**config.mk**
```make
export PLATFORM = ihp-sg13g2
export DESIGN_NAME = instr_fetch_seq_flat
export DESIGN_NICKNAME = d
export VERILOG_FILES = /design/src/rtl/instr_fetch_seq_if.sv /design/src/rtl/instr_fetch_seq.sv /design/src/flat_wrapper.sv
export SDC_FILE = /design/constraint.sdc
export NUM_CORES = 1
export LEC_CHECK = 0
export BUFFER_PORTS_ARGS = -buffer_cell sg13g2_buf_2
export CELL_PAD_IN_SITES_DETAIL_PLACEMENT = 1
export CELL_PAD_IN_SITES_GLOBAL_PLACEMENT = 1
export CORE_MARGIN = 24
export CORE_UTILIZATION = 42
export CTS_CLUSTER_DIAMETER = 200
export DETAILED_ROUTE_END_ITERATION = 8
export HOLD_SLACK_MARGIN = 0.1
export PLACE_DENSITY_LB_ADDON = 0.25
export SLEW_MARGIN = 20
export SYNTH_ARGS = -nofsm -noshare
export SYNTH_HDL_FRONTEND = slang
export SYNTH_SLANG_ARGS = --single-unit
```
**constraint.sdc**
```tcl
create_clock -name clk -period 1.45 [get_ports clk]
set_input_delay 0.29 -clock clk [delete_from_list [all_inputs] [get_ports clk]]
set_output_delay 0.29 -clock clk [all_outputs]
set_load 0.1 [all_outputs]
```
**src/rtl/instr_fetch_seq_if.sv**
```systemverilog
// Instruction fetch bus: instruction RAM read port plus the decoder valid/ready handshake.
// master = fetch sequencer, slave = RAM/decoder side.
interface instr_fetch_seq_if #(
  parameter int unsigned INSTR_WIDTH = 28,
  parameter int unsigned IMEM_AWIDTH = 8
);
  logic                   imem_rd_en;
  logic [IMEM_AWIDTH-1:0] imem_addr;
  logic [INSTR_WIDTH-1:0] imem_rd_data;
  logic [INSTR_WIDTH-1:0] instr_out;
  logic                   instr_valid;
  logic                   instr_ready;

  modport master (
    output imem_rd_en, imem_addr, instr_out, instr_valid,
    input  imem_rd_data, instr_ready
  );

  modport slave (
    input  imem_rd_en, imem_addr, instr_out, instr_valid,
    output imem_rd_data, instr_ready
  );
endinterface

```
**src/rtl/instr_fetch_seq.sv**
```systemverilog
// Instruction fetch sequencer: reads words from a synchronous instruction RAM, buffers them in a
// 2-entry FIFO and hands them to the decoder until the first END_CHAIN word is accepted.
// Optional feature macro: INSTR_FETCH_STALL_CNT_EN (builds the decoder stall counter).
module instr_fetch_seq #(
  parameter int unsigned INSTR_WIDTH  = 28,
  parameter int unsigned OPCODE_WIDTH = 4,
  parameter int unsigned IMEM_AWIDTH  = 8,
  parameter int unsigned CNT_WIDTH    = 16
) (
  input  logic                   clk,
  input  logic                   reset,
  input  logic                   start,
  input  logic [IMEM_AWIDTH-1:0] start_addr,
  instr_fetch_seq_if.master      bus,
  output logic                   busy,
  output logic                   done,
  output logic [CNT_WIDTH-1:0]   instr_count,
  output logic [CNT_WIDTH-1:0]   stall_count
);

  localparam logic [1:0] IDLE  = 2'd0;
  localparam logic [1:0] RUN   = 2'd1;
  localparam logic [1:0] DRAIN = 2'd2;
  localparam logic [1:0] DONE  = 2'd3;

  localparam logic [OPCODE_WIDTH-1:0] END_CHAIN = OPCODE_WIDTH'(12);

  logic [1:0]             state_q, state_d;
  logic [IMEM_AWIDTH-1:0] pc_q;
  logic                   rd_pend_q;
  logic [INSTR_WIDTH-1:0] q0_q, q1_q;
  logic [1:0]             occ_q;

  logic       start_acc, push, pop, rd_en, ret_end;
  logic [2:0] credit;

  assign start_acc = start && (state_q == IDLE);
  assign pop       = (occ_q != 2'd0) && bus.instr_ready;
  // Data returning after DRAIN entry is the overfetched word; it is dropped, not queued.
  assign push      = rd_pend_q && (state_q == RUN);
  assign ret_end   = push && (bus.imem_rd_data[INSTR_WIDTH-1 -: OPCODE_WIDTH] == END_CHAIN);
  // Slots already claimed: queued + in flight, less the entry leaving this cycle.
  assign credit    = {1'b0, occ_q} + {2'b00, rd_pend_q} - {2'b00, pop};
  assign rd_en     = (state_q == RUN) && (credit < 3'd2);

  assign bus.imem_rd_en  = rd_en;
  assign bus.imem_addr   = pc_q;
  assign bus.instr_out   = q0_q;
  assign bus.instr_valid = (occ_q != 2'd0);

  assign busy = (state_q != IDLE);
  assign done = (state_q == DONE);

  // Next-state logic for the sequencing FSM.
  always_comb begin
    state_d = state_q;
    unique case (state_q)
      IDLE:    if (start) state_d = RUN;
      RUN:     if (ret_end) state_d = DRAIN;
      // END_CHAIN is the last queued entry, so it leaves when the queue drains to empty.
      DRAIN:   if (pop && (occ_q == 2'd1)) state_d = DONE;
      DONE:    state_d = IDLE;
      default: state_d = IDLE;
    endcase
  end

  // FSM state, program counter and in-flight read tracking.
  always_ff @(posedge clk) begin
    if (reset) begin
      state_q   <= IDLE;
      pc_q      <= '0;
      rd_pend_q <= 1'b0;
    end else begin
      state_q   <= state_d;
      rd_pend_q <= rd_en;
      if (start_acc) begin
        pc_q <= start_addr;
      end else if (rd_en) begin
        pc_q <= pc_q + 1'b1;
      end
    end
  end

  // Two-entry FIFO; q0 is always the oldest entry and drives the decoder.
  always_ff @(posedge clk) begin
    if (reset) begin
      occ_q <= 2'd0;
      q0_q  <= '0;
      q1_q  <= '0;
    end else begin
      case ({push, pop})
        2'b11: begin
          if (occ_q == 2'd1) begin
            q0_q <= bus.imem_rd_data;
          end else begin
            q0_q <= q1_q;
            q1_q <= bus.imem_rd_data;
          end
        end
        2'b01: begin
          q0_q  <= q1_q;
          occ_q <= occ_q - 2'd1;
        end
        2'b10: begin
          if (occ_q == 2'd0) begin
            q0_q <= bus.imem_rd_data;
          end else begin
            q1_q <= bus.imem_rd_data;
          end
          occ_q <= occ_q + 2'd1;
        end
        default: ;
      endcase
    end
  end

  // Saturating count of decoder transfers in the current sequence.
  always_ff @(posedge clk) begin
    if (reset || start_acc) begin
      instr_count <= '0;
    end else if (pop && !(&instr_count)) begin
      instr_count <= instr_count + 1'b1;
    end
  end

`ifdef INSTR_FETCH_STALL_CNT_EN
  // Saturating count of cycles the decoder holds off a valid instruction.
  always_ff @(posedge clk) begin
    if (reset || start_acc) begin
      stall_count <= '0;
    end else if (busy && bus.instr_valid && !bus.instr_ready && !(&stall_count)) begin
      stall_count <= stall_count + 1'b1;
    end
  end
`else
  assign stall_count = '0;
`endif

endmodule

```
**src/flat_wrapper.sv**
```systemverilog
// flat-port wrapper written by rule: the top's interface ports become plain ports
module instr_fetch_seq_flat 
#(
  parameter int unsigned INSTR_WIDTH  = 28,
  parameter int unsigned OPCODE_WIDTH = 4,
  parameter int unsigned IMEM_AWIDTH  = 8,
  parameter int unsigned CNT_WIDTH    = 16
)
  (clk, reset, start, start_addr, busy, done, instr_count, stall_count, bus_imem_rd_en, bus_imem_addr, bus_instr_out, bus_instr_valid, bus_imem_rd_data, bus_instr_ready);
  instr_fetch_seq_if #(.INSTR_WIDTH(INSTR_WIDTH), .IMEM_AWIDTH(IMEM_AWIDTH)) bus_i ();
  input  logic clk;
  input  logic reset;
  input  logic start;
  input  logic [IMEM_AWIDTH-1:0] start_addr;
  output logic busy;
  output logic done;
  output logic [CNT_WIDTH-1:0] instr_count;
  output logic [CNT_WIDTH-1:0] stall_count;
  output wire logic [$bits(bus_i.imem_rd_en)-1:0] bus_imem_rd_en;
  output wire logic [$bits(bus_i.imem_addr)-1:0] bus_imem_addr;
  output wire logic [$bits(bus_i.instr_out)-1:0] bus_instr_out;
  output wire logic [$bits(bus_i.instr_valid)-1:0] bus_instr_valid;
  input wire logic [$bits(bus_i.imem_rd_data)-1:0] bus_imem_rd_data;
  input wire logic [$bits(bus_i.instr_ready)-1:0] bus_instr_ready;
  assign bus_imem_rd_en = bus_i.imem_rd_en;
  assign bus_imem_addr = bus_i.imem_addr;
  assign bus_instr_out = bus_i.instr_out;
  assign bus_instr_valid = bus_i.instr_valid;
  assign bus_i.imem_rd_data = bus_imem_rd_data;
  assign bus_i.instr_ready = bus_instr_ready;
  instr_fetch_seq #(.INSTR_WIDTH(INSTR_WIDTH), .OPCODE_WIDTH(OPCODE_WIDTH), .IMEM_AWIDTH(IMEM_AWIDTH), .CNT_WIDTH(CNT_WIDTH)) u_core (.clk(clk), .reset(reset), .start(start), .start_addr(start_addr), .bus(bus_i), .busy(busy), .done(done), .instr_count(instr_count), .stall_count(stall_count));
endmodule
```
==> results list, run 1 <==
* Number of standard-cell rows in the floorplan: 34
- Commonest cells after routing, fill and taps aside: sg13g2_buf_2 (99), sg13g2_tiehi (85), sg13g2_dfrbpq_1 (74)
- Share of the core filled with cells: 56.3%
* Number of iterations in the first detailed-routing pass: 5
- CTS root buf: sg13g2_buf_4
- Fraction of synthesized cell area taken by the top area cell type: a little over half
- After clock tree synthesis, the clock-pin slew on the worst setup and hold paths is 0.04 ns.
- The die covers ~33000 um2.
- Registers take 4180 um2.
- Setup CP Type: reg -> out
- From bottom edge to top edge, the die measures 182 um.
- A synthesized cell averages between 15 and 20 um2.
- Setup crit start: u_core.occ_q[1]
* Count of mapped cells out of synthesis: roughly 480
* Result of the run: finished with violations
- The worst-case IR drop observed on VDD is 10.1 mV.
- Launching point of the worst reg2reg path: u_core.instr_count[2]
* Via total after detailed routing: about 3700
* Highest net fanout along the worst path: 6
* Worst-case register-to-register setup slack: 0.12 ns
- The number of antenna diodes in the final layout is 0.
- The later pin in the worst-skew pair is clocked with a latency of 0.34 ns.
- The final max-slew violation count is 0.
- After detailed routing, the average wire length per cell comes to 25.0 um.
- Combinational logic burns 13.0% of the power.
- The checks that failed: max-fanout violations.
- Crit. End Element: output pin
- Placed Instances: roughly 670
- After synthesis, the netlist uses 31 different library cells.
- Registers are responsible for 59.7% of the overall power.
- Clk sinks: 85
- FF+latch count, synth: 85
* Most area-hungry cell type in the Yosys netlist: sg13g2_dfrbpq_1
- The longest clock path from root to sink contains 2 buffers.
* Hold Crit Class: in -> reg
- Final hold violation count: 0
- Counting the fill cells in the layout gives 1220.
- The number of max-fanout violations in the final report was 1.
* Total negative slack for setup checks: 0 ns
* Total global routing overflow: 0
- Syn. warnings: 1
* Fraction of the yosys area taken by sequential cells: 55.0%
* Final Routed Wirelength: about 18000 um
- Layout cell share with drive strength beyond 1: 19.4%
- During placement, the flow inserted port buffers numbering 95.
- Pwr per Cell Area: 574 nW/um2
- Required time reported for the critical path endpoint: 1.16 ns
- Headroom to the max-slew limit came out at between 80 and 90%.
- Leading post-synthesis cells by cell area: sg13g2_dfrbpq_1 (55%), sg13g2_nor2_1 (6.9%), sg13g2_nand2_1 (6.2%)
* Net switching power of the design: 1.24 mW
* Vias in the first global route: 3997
* Net count, final: around 730
- Routability-driven placement finished with a final weighted congestion of approximately 0.51.
* Max-cap viol count: 0
- Pin count of the biggest net entering global routing: 17
* CTS tree: done
- The initial antenna violation count was 0.
- The count of nets left with antenna violations once routing finished came out at 0.
- Detailed placement ended at an HPWL of 14100 um.
- First-pass GRT wire length: 27400 um
- In this run switching power makes up 22.3% of total power.
* Tap cell instance count: 0
* Most instantiated flip-flop cell in the synthesis netlist: sg13g2_dfrbpq_1
* Timing endpoint of the critical path: bus_imem_rd_en
* Tightest hold margin: 0.132 ns
- The clock tree synthesis step divided the H-tree into 4 levels.
- Depth of the most critical reg-to-reg path: 5
- The synthesized netlist occupies a cell area of 7580 um2.
* Period utilization: 95.7%
- Internal portion of total power: about 4.3 mW
* Worst setup skew after layout: 0.00629 ns
* Count of non-filler cells in the finished layout: 700
- Buffers inserted during clock tree synthesis total 17.
* Endpoint of the worst-slack reg-to-reg timing path: u_core.instr_count[15]
- Total routing resource utilization after global routing: 7.18%
- Num ports: 112
* Pin slew with the least headroom to its limit: 0.319 ns
- The floorplan step set the die width to 182 um.
- Overall power consumption: 5.56 mW
* Data arrival time at the worst-slack endpoint: 1.10 ns
- The multi-input combinational cells in the finished layout cover a total of approximately 3000 um2.
- The floorplan step defined a core boundary enclosing 17200 um2.
- Static timing analysis puts the maximum clock frequency at 721 MHz.
* Area growth from synthesis to layout: 28.0%
- Of the total power, the clock network draws 27.3%.
- Buffers inserted to repair hold after CTS numbered 0.
- Category of the worst setup path launch point: flop
- Post-route DRC violation count: 0
- For this block, the initial DRC count from the detailed router was 140.
- The smallest clock period supported by the final layout is computed as 1.39 ns.
- Leaving out fill and tap cells, the most frequent cell in the layout is sg13g2_buf_2.
- Setup violations remaining at the end of the flow were counted as 0.
- Starting density of the core: 44.0%
- Number of vias per cell: approximately 5.3
- In this run the static leakage power is 441 nW.
synthesized netlist by cell type (2+ instances only):
| cell | instances |
|---|---|
| sg13g2_nand2_1 | 65 |
| sg13g2_nand3b_1 | 3 |
| sg13g2_nor2b_1 | 5 |
| sg13g2_dfrbpq_1 | 85 |
| sg13g2_o21ai_1 | 43 |
| sg13g2_and4_1 | 3 |
| sg13g2_mux2_1 | 2 |
| sg13g2_nor3_1 | 39 |
| sg13g2_a21oi_1 | 48 |
| sg13g2_buf_2 | 2 |
| sg13g2_inv_1 | 10 |
| sg13g2_a21o_1 | 3 |
| sg13g2_buf_8 | 2 |
| sg13g2_nand4_1 | 10 |
| sg13g2_or2_1 | 3 |
| sg13g2_nor2_1 | 72 |
| sg13g2_buf_1 | 40 |
| sg13g2_xor2_1 | 6 |
| sg13g2_xnor2_1 | 6 |
| sg13g2_and2_1 | 5 |
| sg13g2_and3_1 | 5 |
| sg13g2_nand3_1 | 9 |
| sg13g2_a221oi_1 | 2 |
cell type report:
type	count	share of cell area (%)
flip-flops and latches	85	43.2
multi-input cells	335	30.9
repair buffers	138	12.9
tie cells	101	7.56
clock buffers	20	4.27
clock inverters	11	0.618
inverters	10	0.561
power by group through the flow:
stage | combinational, mW | sequential [mW] | clock, mW
2_1_floorplan | 0.285 | 3.61 | 0
6_report | 0.722 | 3.32 | 1.52
5_1_grt | 0.773 | 3.33 | 1.66
4_1_cts | 0.721 | 3.32 | 1.55
3_5_place_dp | 0.715 | 3.36 | 0
3_3_place_gp | 0.705 | 3.35 | 0
per-layer routing:
| layer | track usage, % | wire length (um) |
|---|---|---|
| Metal2 | 19.1 | 10000 |
| Metal3 | 10.5 | 7160 |
| Metal4 | 0.134 | 316 |
| Metal5 | 0 | 0 |
how the worst min path moves through the flow:
stage | cells past startpoint | slack, ns | start | end
finish | 3 | 0.13 | bus_imem_rd_data[22] | u_core.q1_q[22]
global route | 3 | 0.11 | bus_imem_rd_data[22] | u_core.q1_q[22]
CTS | 3 | 0.12 | bus_imem_rd_data[22] | u_core.q1_q[22]
detailed placement | 2 | 0.29 | u_core.q1_q[22] | u_core.q1_q[22]
global placement | 2 | 0.29 | u_core.q1_q[7] | u_core.q1_q[7]
floorplan | 2 | 0.28 | u_core.q1_q[0] | u_core.q1_q[0]
cells by family after synthesis:
| family | Yosys count | synth area share, % |
|---|---|---|
| AOI/OAI and AO/OA | 96 | 11.8 |
| xor gates and xnor gates | 12 | 2.30 |
| buffers and inverters | 54 | 5.41 |
| DFF | 85 | 55.0 |
| muxes | 2 | 0.479 |
| other | 2 | 0.192 |
| and+or+nand+nor | 225 | 24.9 |
what timing repair did:
action | 4_1_cts | 5_1_grt
setup buffers | 0 | 1
gates resized for setup | 3 | 6
pin swaps | 0 | 2
setup endpoints to repair | 1 | 8
worst max-delay path, stage by stage (launching register included):
cell	delay, ns
sg13g2_dfrbpq_2	0.21
sg13g2_buf_4	0.11
sg13g2_o21ai_1	0.07
sg13g2_a21o_1	0.15
sg13g2_and2_1	0.11
sg13g2_buf_8	0.12
state kept, by name, indices dropped and copies added (netlist names):
name	cells
u_core.q1_q	28
u_core.instr_count	16
u_core.rd_pend_q	1
u_core.state_q	2
u_core.occ_q	2
u_core.bus.imem_addr	8
u_core.bus.instr_out	28
through the flow:
step | setup slack, ns | instance area [um2]
floorplan | 0.00856 | 8310
global placement | 0.118 | 9180
detailed placement | 0.0594 | 9180
CTS | 0.00808 | 9670
global route | -0.00735 | 9690
finish | 0.0622 | 9690
(Power assumes the default switching activity.)
==> inputs of run 2 (changes only) <==
--- a/config.mk
+++ b/config.mk
@@ -5,6 +5,7 @@
 export SDC_FILE = /design/constraint.sdc
 export NUM_CORES = 1
 export LEC_CHECK = 0
+export ABC_AREA = 1
 export BUFFER_PORTS_ARGS = -buffer_cell sg13g2_buf_2
 export CELL_PAD_IN_SITES_DETAIL_PLACEMENT = 1
 export CELL_PAD_IN_SITES_GLOBAL_PLACEMENT = 1
==> run 2 against run 1 <==
Net effect: the flow still finishes with violations (max-fanout violations); sequential share of layout area fell by 2.5 points; fmax fell by 0.68%; total power up 11%; worst hold slack got worse by 0.0010 ns; critical path type is now reg -> reg; largest cell class unchanged; highest routed layer unchanged.
==> results list, run 2 <==
* VDD IR max: roughly 6.3 mV
- In the synthesized netlist the dominant register cell turns out to be sg13g2_dfrbpq_1.
* Pwr per Cell Area: 602 nW/um2
- Clock edge transition at the registers on the reported setup and hold paths: roughly 0.04 ns
- In this run the top signal layer used is Metal4.
* Half-perimeter wire length of the detailed placement result: 14000 um
- Number of fill cells in the layout: 1302
- Post-synthesis instance area: 7900 um2
- Dividing the detail-routed wire length by the instance count gives 22.9 um.
- Remaining antenna violation count: 0
- For this run, the number of Yosys warnings is 1.
- For this block, the routed nets add up to around 18000 um of wire.
* Count of mapped cells out of synthesis: 528
- GP Congestion: between 0.5 and 0.6
- The run finished, with violations left.
* Routed length on Metal4: 92 um
- The tightest min-delay check is of the in -> reg type.
- Measured in cells, the most critical reg-to-reg path has a length of 11.
- FF+latch count, synth: 85
- Leakage power: 455 nW
- For this design, the slowest cell found on the critical path is sg13g2_dfrbpq_2.
* Number of max-fanout violations in the final report: 1
- Commonest cells after routing, fill and taps aside: sg13g2_a21oi_1 (107), sg13g2_buf_2 (107), sg13g2_tiehi (85)
* Count of input and output buffers: 95
- Num ports: 112
- On the final layout, the worst clock skew is 0.00393 ns.
- The startpoint identified for the worst register-to-register timing path is u_core.instr_count[0].
- Final setup violation count: 0
* Max Freq: 716 MHz
- Final critical-path required period: around 1.4 ns
- Layout cell share with drive strength beyond 1: 21.7%
* Num CTS Buffers: 17
- Entering global routing, the biggest net connects 17 pins.
- Overall power consumption: just over 6 mW
* Setup slack at placement: -0.00888 ns
- Starting density of the core: around 44%
* Category of the worst setup path launch point: flop
- Leading post-synthesis cells by cell area: sg13g2_dfrbpq_1 (53%), sg13g2_a21oi_1 (12%), sg13g2_o21ai_1 (8.1%)
- From synthesis to final layout, the design area changed by 30.1%.
- After detailed routing, the number of remaining DRC violations is 0.
- Number of standard-cell rows in the floorplan: 35
- Final setup slack of the worst path: 0.0527 ns
- sg13g2_a21oi_1 is the most common cell in the netlist.
- The final max-slew violation count was 0.
- Top cells by instance count after synthesis: sg13g2_a21oi_1 (107), sg13g2_dfrbpq_1 (85), sg13g2_o21ai_1 (71), sg13g2_inv_1 (62), sg13g2_nor2_1 (49)
- In this run the most critical hold path is launched from start_addr[6].
- The final reports fail on max-fanout violations.
* Max-cap viol count: 0
- The worst pin sits at a relative slew slack of about nine tenths.
- DRT Metal2 WL: 10200 um
- At the end of the flow the core is filled with cells to 56.8%.
- STA classifies the critical path endpoint as a flop.
- Number of vias per cell: 5.14
- Dividing the synthesized area by the synthesized cell count gives between 10 and 15 um2.
- The tree is rooted in a sg13g2_buf_4.
- Worst-case register-to-register setup slack: around 0.053 ns
* Setup CP Type: reg -> reg
* Data arrival time at the worst-slack endpoint: 1.61 ns
- The endpoint identified for the worst register-to-register timing path is u_core.instr_count[0].
* Cell-by-cell trace of the critical path: nand2_2 > nor3_2 > nand4_1 > nor3_2 > nand4_1 > buf_2 > buf_4 > buf_1 > nand2_1 > nand2_1 > a21oi_1
* Maximum single-stage delay on the critical path: 0.20 ns
* Required time reported for the critical path endpoint: 1.66 ns
- Tightest hold margin: between 0.1 and 0.15 ns
- The core region is 18100 um2.
* Number of buffers on the longest clock path: 2
- The hold violation count in the final report came to 0.
* Tap cell instance count: 0
- Count of non-filler cells in the finished layout: 778
* Die Height: between 150 and 200 um
- 0 antenna diodes ended up in the layout.
- Clock insertion delay at the later pin of the skew report: approximately 0.34 ns
- Via total after detailed routing: 4002
* Metal3 wire len: 7510 um
- First-pass GRT wire length: 27300 um
- Total global routing overflow: 0
- Number of design-rule violations left by the first detailed-router iteration: 145
- After synthesis, the netlist uses 31 different library cells.
* Total routing resource utilization after global routing: 6.98%
- The pre-antenna-repair detailed-routing pass consisted of 4 iterations.
* Antenna violations before repair: 0
* Placed Instances: 729
- The die covers 34300 um2.
* Net count, final: about 810
- Horiz. Die Dim: 185 um
* Total number of H-tree levels: 4
- Worst min-delay path endpoint: u_core.bus.imem_addr[6]
- Most area-hungry cell type in the Yosys netlist: sg13g2_dfrbpq_1
* Clk sinks: 85
- Pin slew with the least headroom to its limit: 0.294 ns
* RSZ-0062 raised after global routing: true
- CTS tree: done
- Period utilization: 96.4%
- Sequential elements use between 50% and 60% of the synthesized area.
- Vias in the first global route: 4179
- In this run the worst path has a maximum fanout of 8.
- Fraction of synthesized cell area taken by the top area cell type: 52.7%
- Worst hold path cell count: 3
## run 2: worst max-delay path: cells and delay by family, from the launching register on
kind            cells  cell delay [ns]
compound gates      1             0.07
simple gates        7             0.71
buf+inv             3             0.29
flops               1             0.20
## run 2: how the worst max path moves through the flow
stage | start | end | slack (ns) | cells past startpoint
6_report | u_core.instr_count[0] | u_core.instr_count[0] | 0.05 | 11
5_1_grt | u_core.instr_count[0] | u_core.instr_count[12] | -0.05 | 11
4_1_cts | u_core.instr_count[1] | u_core.instr_count[0] | 0.02 | 11
3_5_place_dp | u_core.instr_count[1] | u_core.instr_count[0] | -0.009 | 11
3_3_place_gp | u_core.occ_q[1] | u_core.bus.instr_out[14] | 0.14 | 10
2_1_floorplan | u_core.instr_count[10] | u_core.instr_count[8] | 0.03 | 8
## run 2: routing by layer
layer | up-vias | GRT usage, %
Metal5 | - | 0
Metal2 | 1789 | 18.0
Metal1 | 2187 | -
Metal4 | 0 | 0
Metal3 | 26 | 10.7
## run 2: timing repair
action                                  in CTS  in global routing
hold endpoints to repair                     0                  2
endpoints found under the setup margin       2                 38
hold buffers                                 0                  1
gates resized for setup                      3                 17
pin swaps                                    0                  6
setup buffers                                1                 16
## run 2: power by group
| part | switching [mW] | internal (mW) | total [mW] |
|---|---|---|---|
| logic | 0.921 | 0.283 | 1.20 |
| clock network | 0.661 | 0.886 | 1.55 |
| registers | 0.0603 | 3.38 | 3.44 |
## run 2: per-stage QoR
step / setup TNS [ns] / area (um2)
after detailed placement: -0.00888 / 9580
after global placement: 0 / 9570
final: 0 / 10300
after floorplan: 0 / 8630
after global routing: -0.311 / 10300
after CTS: 0 / 10100
## run 2: cells by family (layout without fill, tap and decap cells)
| family | Yosys count | after routing | share of synthesized area (%) |
|---|---|---|---|
| AOI/OAI and AO/OA | 183 | 183 | 21.3 |
| and+or+nand+nor | 144 | 144 | 15.1 |
| other | 2 | 101 | 0.184 |
| xor gates and xnor gates | 3 | 3 | 0.551 |
| DFF | 85 | 85 | 52.7 |
| buffers and inverters | 111 | 262 | 10.1 |
## run 2: area by class of cell
type	instances	area [um2]	area share, %
Sequential cell	85	4180	40.6
Clock buffer	21	421	4.09
Inverter	66	376	3.65
Tie cell	101	733	7.13
Timing Repair Buffer	164	1570	15.3
Clock inverter	11	59.9	0.582
Multi-Input combinational cell	330	2940	28.6
==> inputs of run 3 (changes only) <==
--- a/config.mk
+++ b/config.mk
@@ -13,6 +13,7 @@
 export CORE_UTILIZATION = 42
 export CTS_CLUSTER_DIAMETER = 200
 export DETAILED_ROUTE_END_ITERATION = 8
+export GPL_TIMING_DRIVEN = 0
 export HOLD_SLACK_MARGIN = 0.1
 export PLACE_DENSITY_LB_ADDON = 0.25
 export SLEW_MARGIN = 20
==> run 3 against run 2 <==
Net effect: the flow still finishes with violations (max-fanout violations); worst hold slack better by 0.0024 ns; largest cell class unchanged; total power is 2.0% higher; non-clock buffer count is 27 higher; critical path type unchanged; global-route usage is 1.0 points higher; clock skew is 0.0023 ns higher; sequential power hardly changed; die area stayed put; first-iteration DRC count is 60% higher; largest power group unchanged; critical endpoint is now u_core.instr_count[9]; critical path depth is 1 lower; register-to-register slack worse by 0.03 ns.
==> results list, run 3 (same netlist as run 2, synthesis figures left out) <==
- Num CTS Buffers: 17
- Post-route DRC violation count: 0
* Vias in the first global route: between 4000 and 5000
- Setup slack at placement: -0.351 ns
- Wire segments on Metal4 add up to 540 um in the final route.
- Across the run, the number of max-cap violations was 0.
- Entering global routing, the biggest net connects 17 pins.
* Die area: 34300 um2
- Summed over all nets, wire length on Metal3 after detailed routing comes to 8750 um.
- Clk sinks: 85
- Number of iterations in the first detailed-routing pass: 4
- Final setup violation count: 0
* Clock insertion delay at the later pin of the skew report: 0.34 ns
* Hold Crit Class: in -> reg
- Violations in the final reports: max-fanout violations
- Headroom to the max-slew limit came out at about nine tenths.
- Relative to the synthesized area, the layout overhead comes to 34.6%.
* Average wire per cell in the routed design: approximately 26 um
* Crit. End Element: flop
- Across all register-to-register paths, the minimum setup slack is around 0.027 ns.
- Endpoint of the worst-slack reg-to-reg timing path: u_core.instr_count[9]
- The library cell used most frequently in the layout, excluding fill and tap cells, is sg13g2_buf_2.
- For this run the aggregate overflow at the end of global routing stands at 0.
- Worst hold path cell count: 3
* Tap cell instance count: 0
- Across all layers, the routed design uses 4273 vias.
- Max Freq: roughly 700 MHz
- Across all setup checks in the final design, the least slack found is 0.0265 ns.
- Horiz. Die Dim: around 190 um
- The hold violation count in the final report came to 0.
* Highest net fanout along the worst path: 4
- During placement, the flow inserted port buffers numbering 94.
- Count of non-filler cells in the finished layout: slightly above 800
- Using the TritonRoute via totals, the vias-per-cell ratio works out to roughly 5.3.
* Overall power consumption: 6.32 mW
- In the finished design, the share of the clock period the worst path needs comes to 98.2%.
* Total number of H-tree levels: 4
- Launching point of the worst reg2reg path: u_core.instr_count[1]
- Total routing resource utilization after global routing: under 10%
- Cells fill between 50% and 60% of the core in the end.
- First-pass GRT wire length: slightly above 30000 um
- Starting density of the core: 43.7%
* Half-perimeter wire length of the detailed placement result: 16200 um
- At the end of routability-driven placement, the weighted congestion stood at 0.532.
- Hold wc startpoint: start_addr[4]
- N_diodes: 0
- Across the routed clock network, the largest skew measured is about 0.0062 ns.
- The first routing iteration left 232 violations.
- Setup CP Type: reg -> reg
* Layout cell share with drive strength beyond 1: 23.4%
* Number of max-fanout violations in the final report: 1
* CTS tree: done
* Final critical-path required period: 1.42 ns
- Category of the worst setup path launch point: flop
* Number of buffers on the longest clock path: 2
- RSZ-0062 raised after global routing: true
- Result of the run: finished with violations
- Pin slew with the least headroom to its limit: 0.250 ns
* Required time reported for the critical path endpoint: 1.66 ns
- Summed over all cells, the static leakage comes to 433 nW.
- Clock edge transition at the registers on the reported setup and hold paths: 0.04 ns
* Net count, final: 832
- Data arrival time at the worst-slack endpoint: 1.63 ns
- Antenna violations before repair: 0
* Remaining antenna violation count: 0
- The final max-slew violation count came to 0.
- Number of fill cells in the layout: 1305
* Worst min-delay path endpoint: u_core.bus.imem_addr[4]
- Depth of the most critical reg-to-reg path: 10
* Number of standard-cell rows in the floorplan: 35
* VDD IR max: 14.9 mV
- Pwr per Cell Area: 594 nW/um2
- The die is about 190 um tall.
- Dpl cell area: 9710 um2
- Post-route standard cell area excluding fillers: 10600 um2
- Counting tap cells, the placed design contains a total of 751 instances.
- Num ports: 112
* Placeable core region: 18100 um2
- The tree is rooted in a sg13g2_buf_4.
- Final Routed Wirelength: 21100 um
- DRT Metal2 WL: between 10000 and 15000 um
* Commonest cells after routing, fill and taps aside: sg13g2_buf_2 (111), sg13g2_a21oi_1 (102), sg13g2_tiehi (85)
==> run 3: cell type report <==
type / count / area [um2] / share of cell area, %
Sequential cell: 85 / 4180 / 39.3
Inverter: 66 / 377 / 3.55
Multi-Input combinational cell: 330 / 2970 / 27.9
Clock inverter: 11 / 59.9 / 0.563
Clock buffer: 21 / 421 / 3.96
Tie cell: 101 / 733 / 6.89
Buffer: 45 / 437 / 4.11
Timing Repair Buffer: 146 / 1460 / 13.7
==> run 3: worst max path at each step <==
| stage | from | end | slack [ns] | cells past startpoint |
|---|---|---|---|---|
| after global placement | bus_instr_ready | u_core.bus.instr_out[19] | 0.03 | 8 |
| after floorplan | u_core.instr_count[10] | u_core.instr_count[8] | 0.03 | 8 |
| after CTS | u_core.state_q[0] | u_core.bus.instr_out[25] | 0.002 | 13 |
| final | u_core.instr_count[1] | u_core.instr_count[9] | 0.03 | 10 |
| after detailed placement | u_core.occ_q[1] | u_core.bus.instr_out[22] | -0.35 | 11 |
| after global routing | u_core.instr_count[1] | u_core.instr_count[4] | -0.11 | 12 |
==> run 3: timing repair <==
action	4_1_cts	5_1_grt
hold buffers	1	0
setup buffers	3	18
gates resized for setup	23	40
pin swaps	3	10
endpoints found under the setup margin	50	58
hold endpoints to repair	1	0
==> run 3: worst max-delay path, stage by stage, from the launching register on <==
cell             delay [ns]
sg13g2_dfrbpq_2        0.20
sg13g2_nand2_2         0.08
sg13g2_nor3_2          0.12
sg13g2_nand4_1         0.10
sg13g2_buf_2           0.12
sg13g2_buf_8           0.08
sg13g2_nor2_2          0.07
sg13g2_nand2_2         0.07
sg13g2_nor2_1          0.21
sg13g2_a21oi_1         0.15
sg13g2_nor2_1          0.10
==> run 3: through the flow <==
stage | TNS [ns] | hold slack, ns
after CTS | 0 | 0.120
after global placement | 0 | 0.278
final | 0 | 0.133
after global routing | -1.10 | 0.117
after floorplan | 0 | 0.268
after detailed placement | -8.77 | 0.284
==> run 3: where the power goes <==
part / switching [mW] / total, mW / internal (mW)
logic: 0.976 / 1.32 / 0.348
registers: 0.0606 / 3.44 / 3.38
clock network: 0.664 / 1.55 / 0.886
==> run 3: layer usage <==
| layer | vias up | track usage [%] | share of wire [%] |
|---|---|---|---|
| Metal5 | - | 0 | 0.15 |
| Metal4 | 5 | 0.0792 | 2.6 |
| Metal3 | 94 | 12.3 | 42 |
| Metal2 | 1937 | 20.5 | 56 |
| Metal1 | 2237 | - | - |
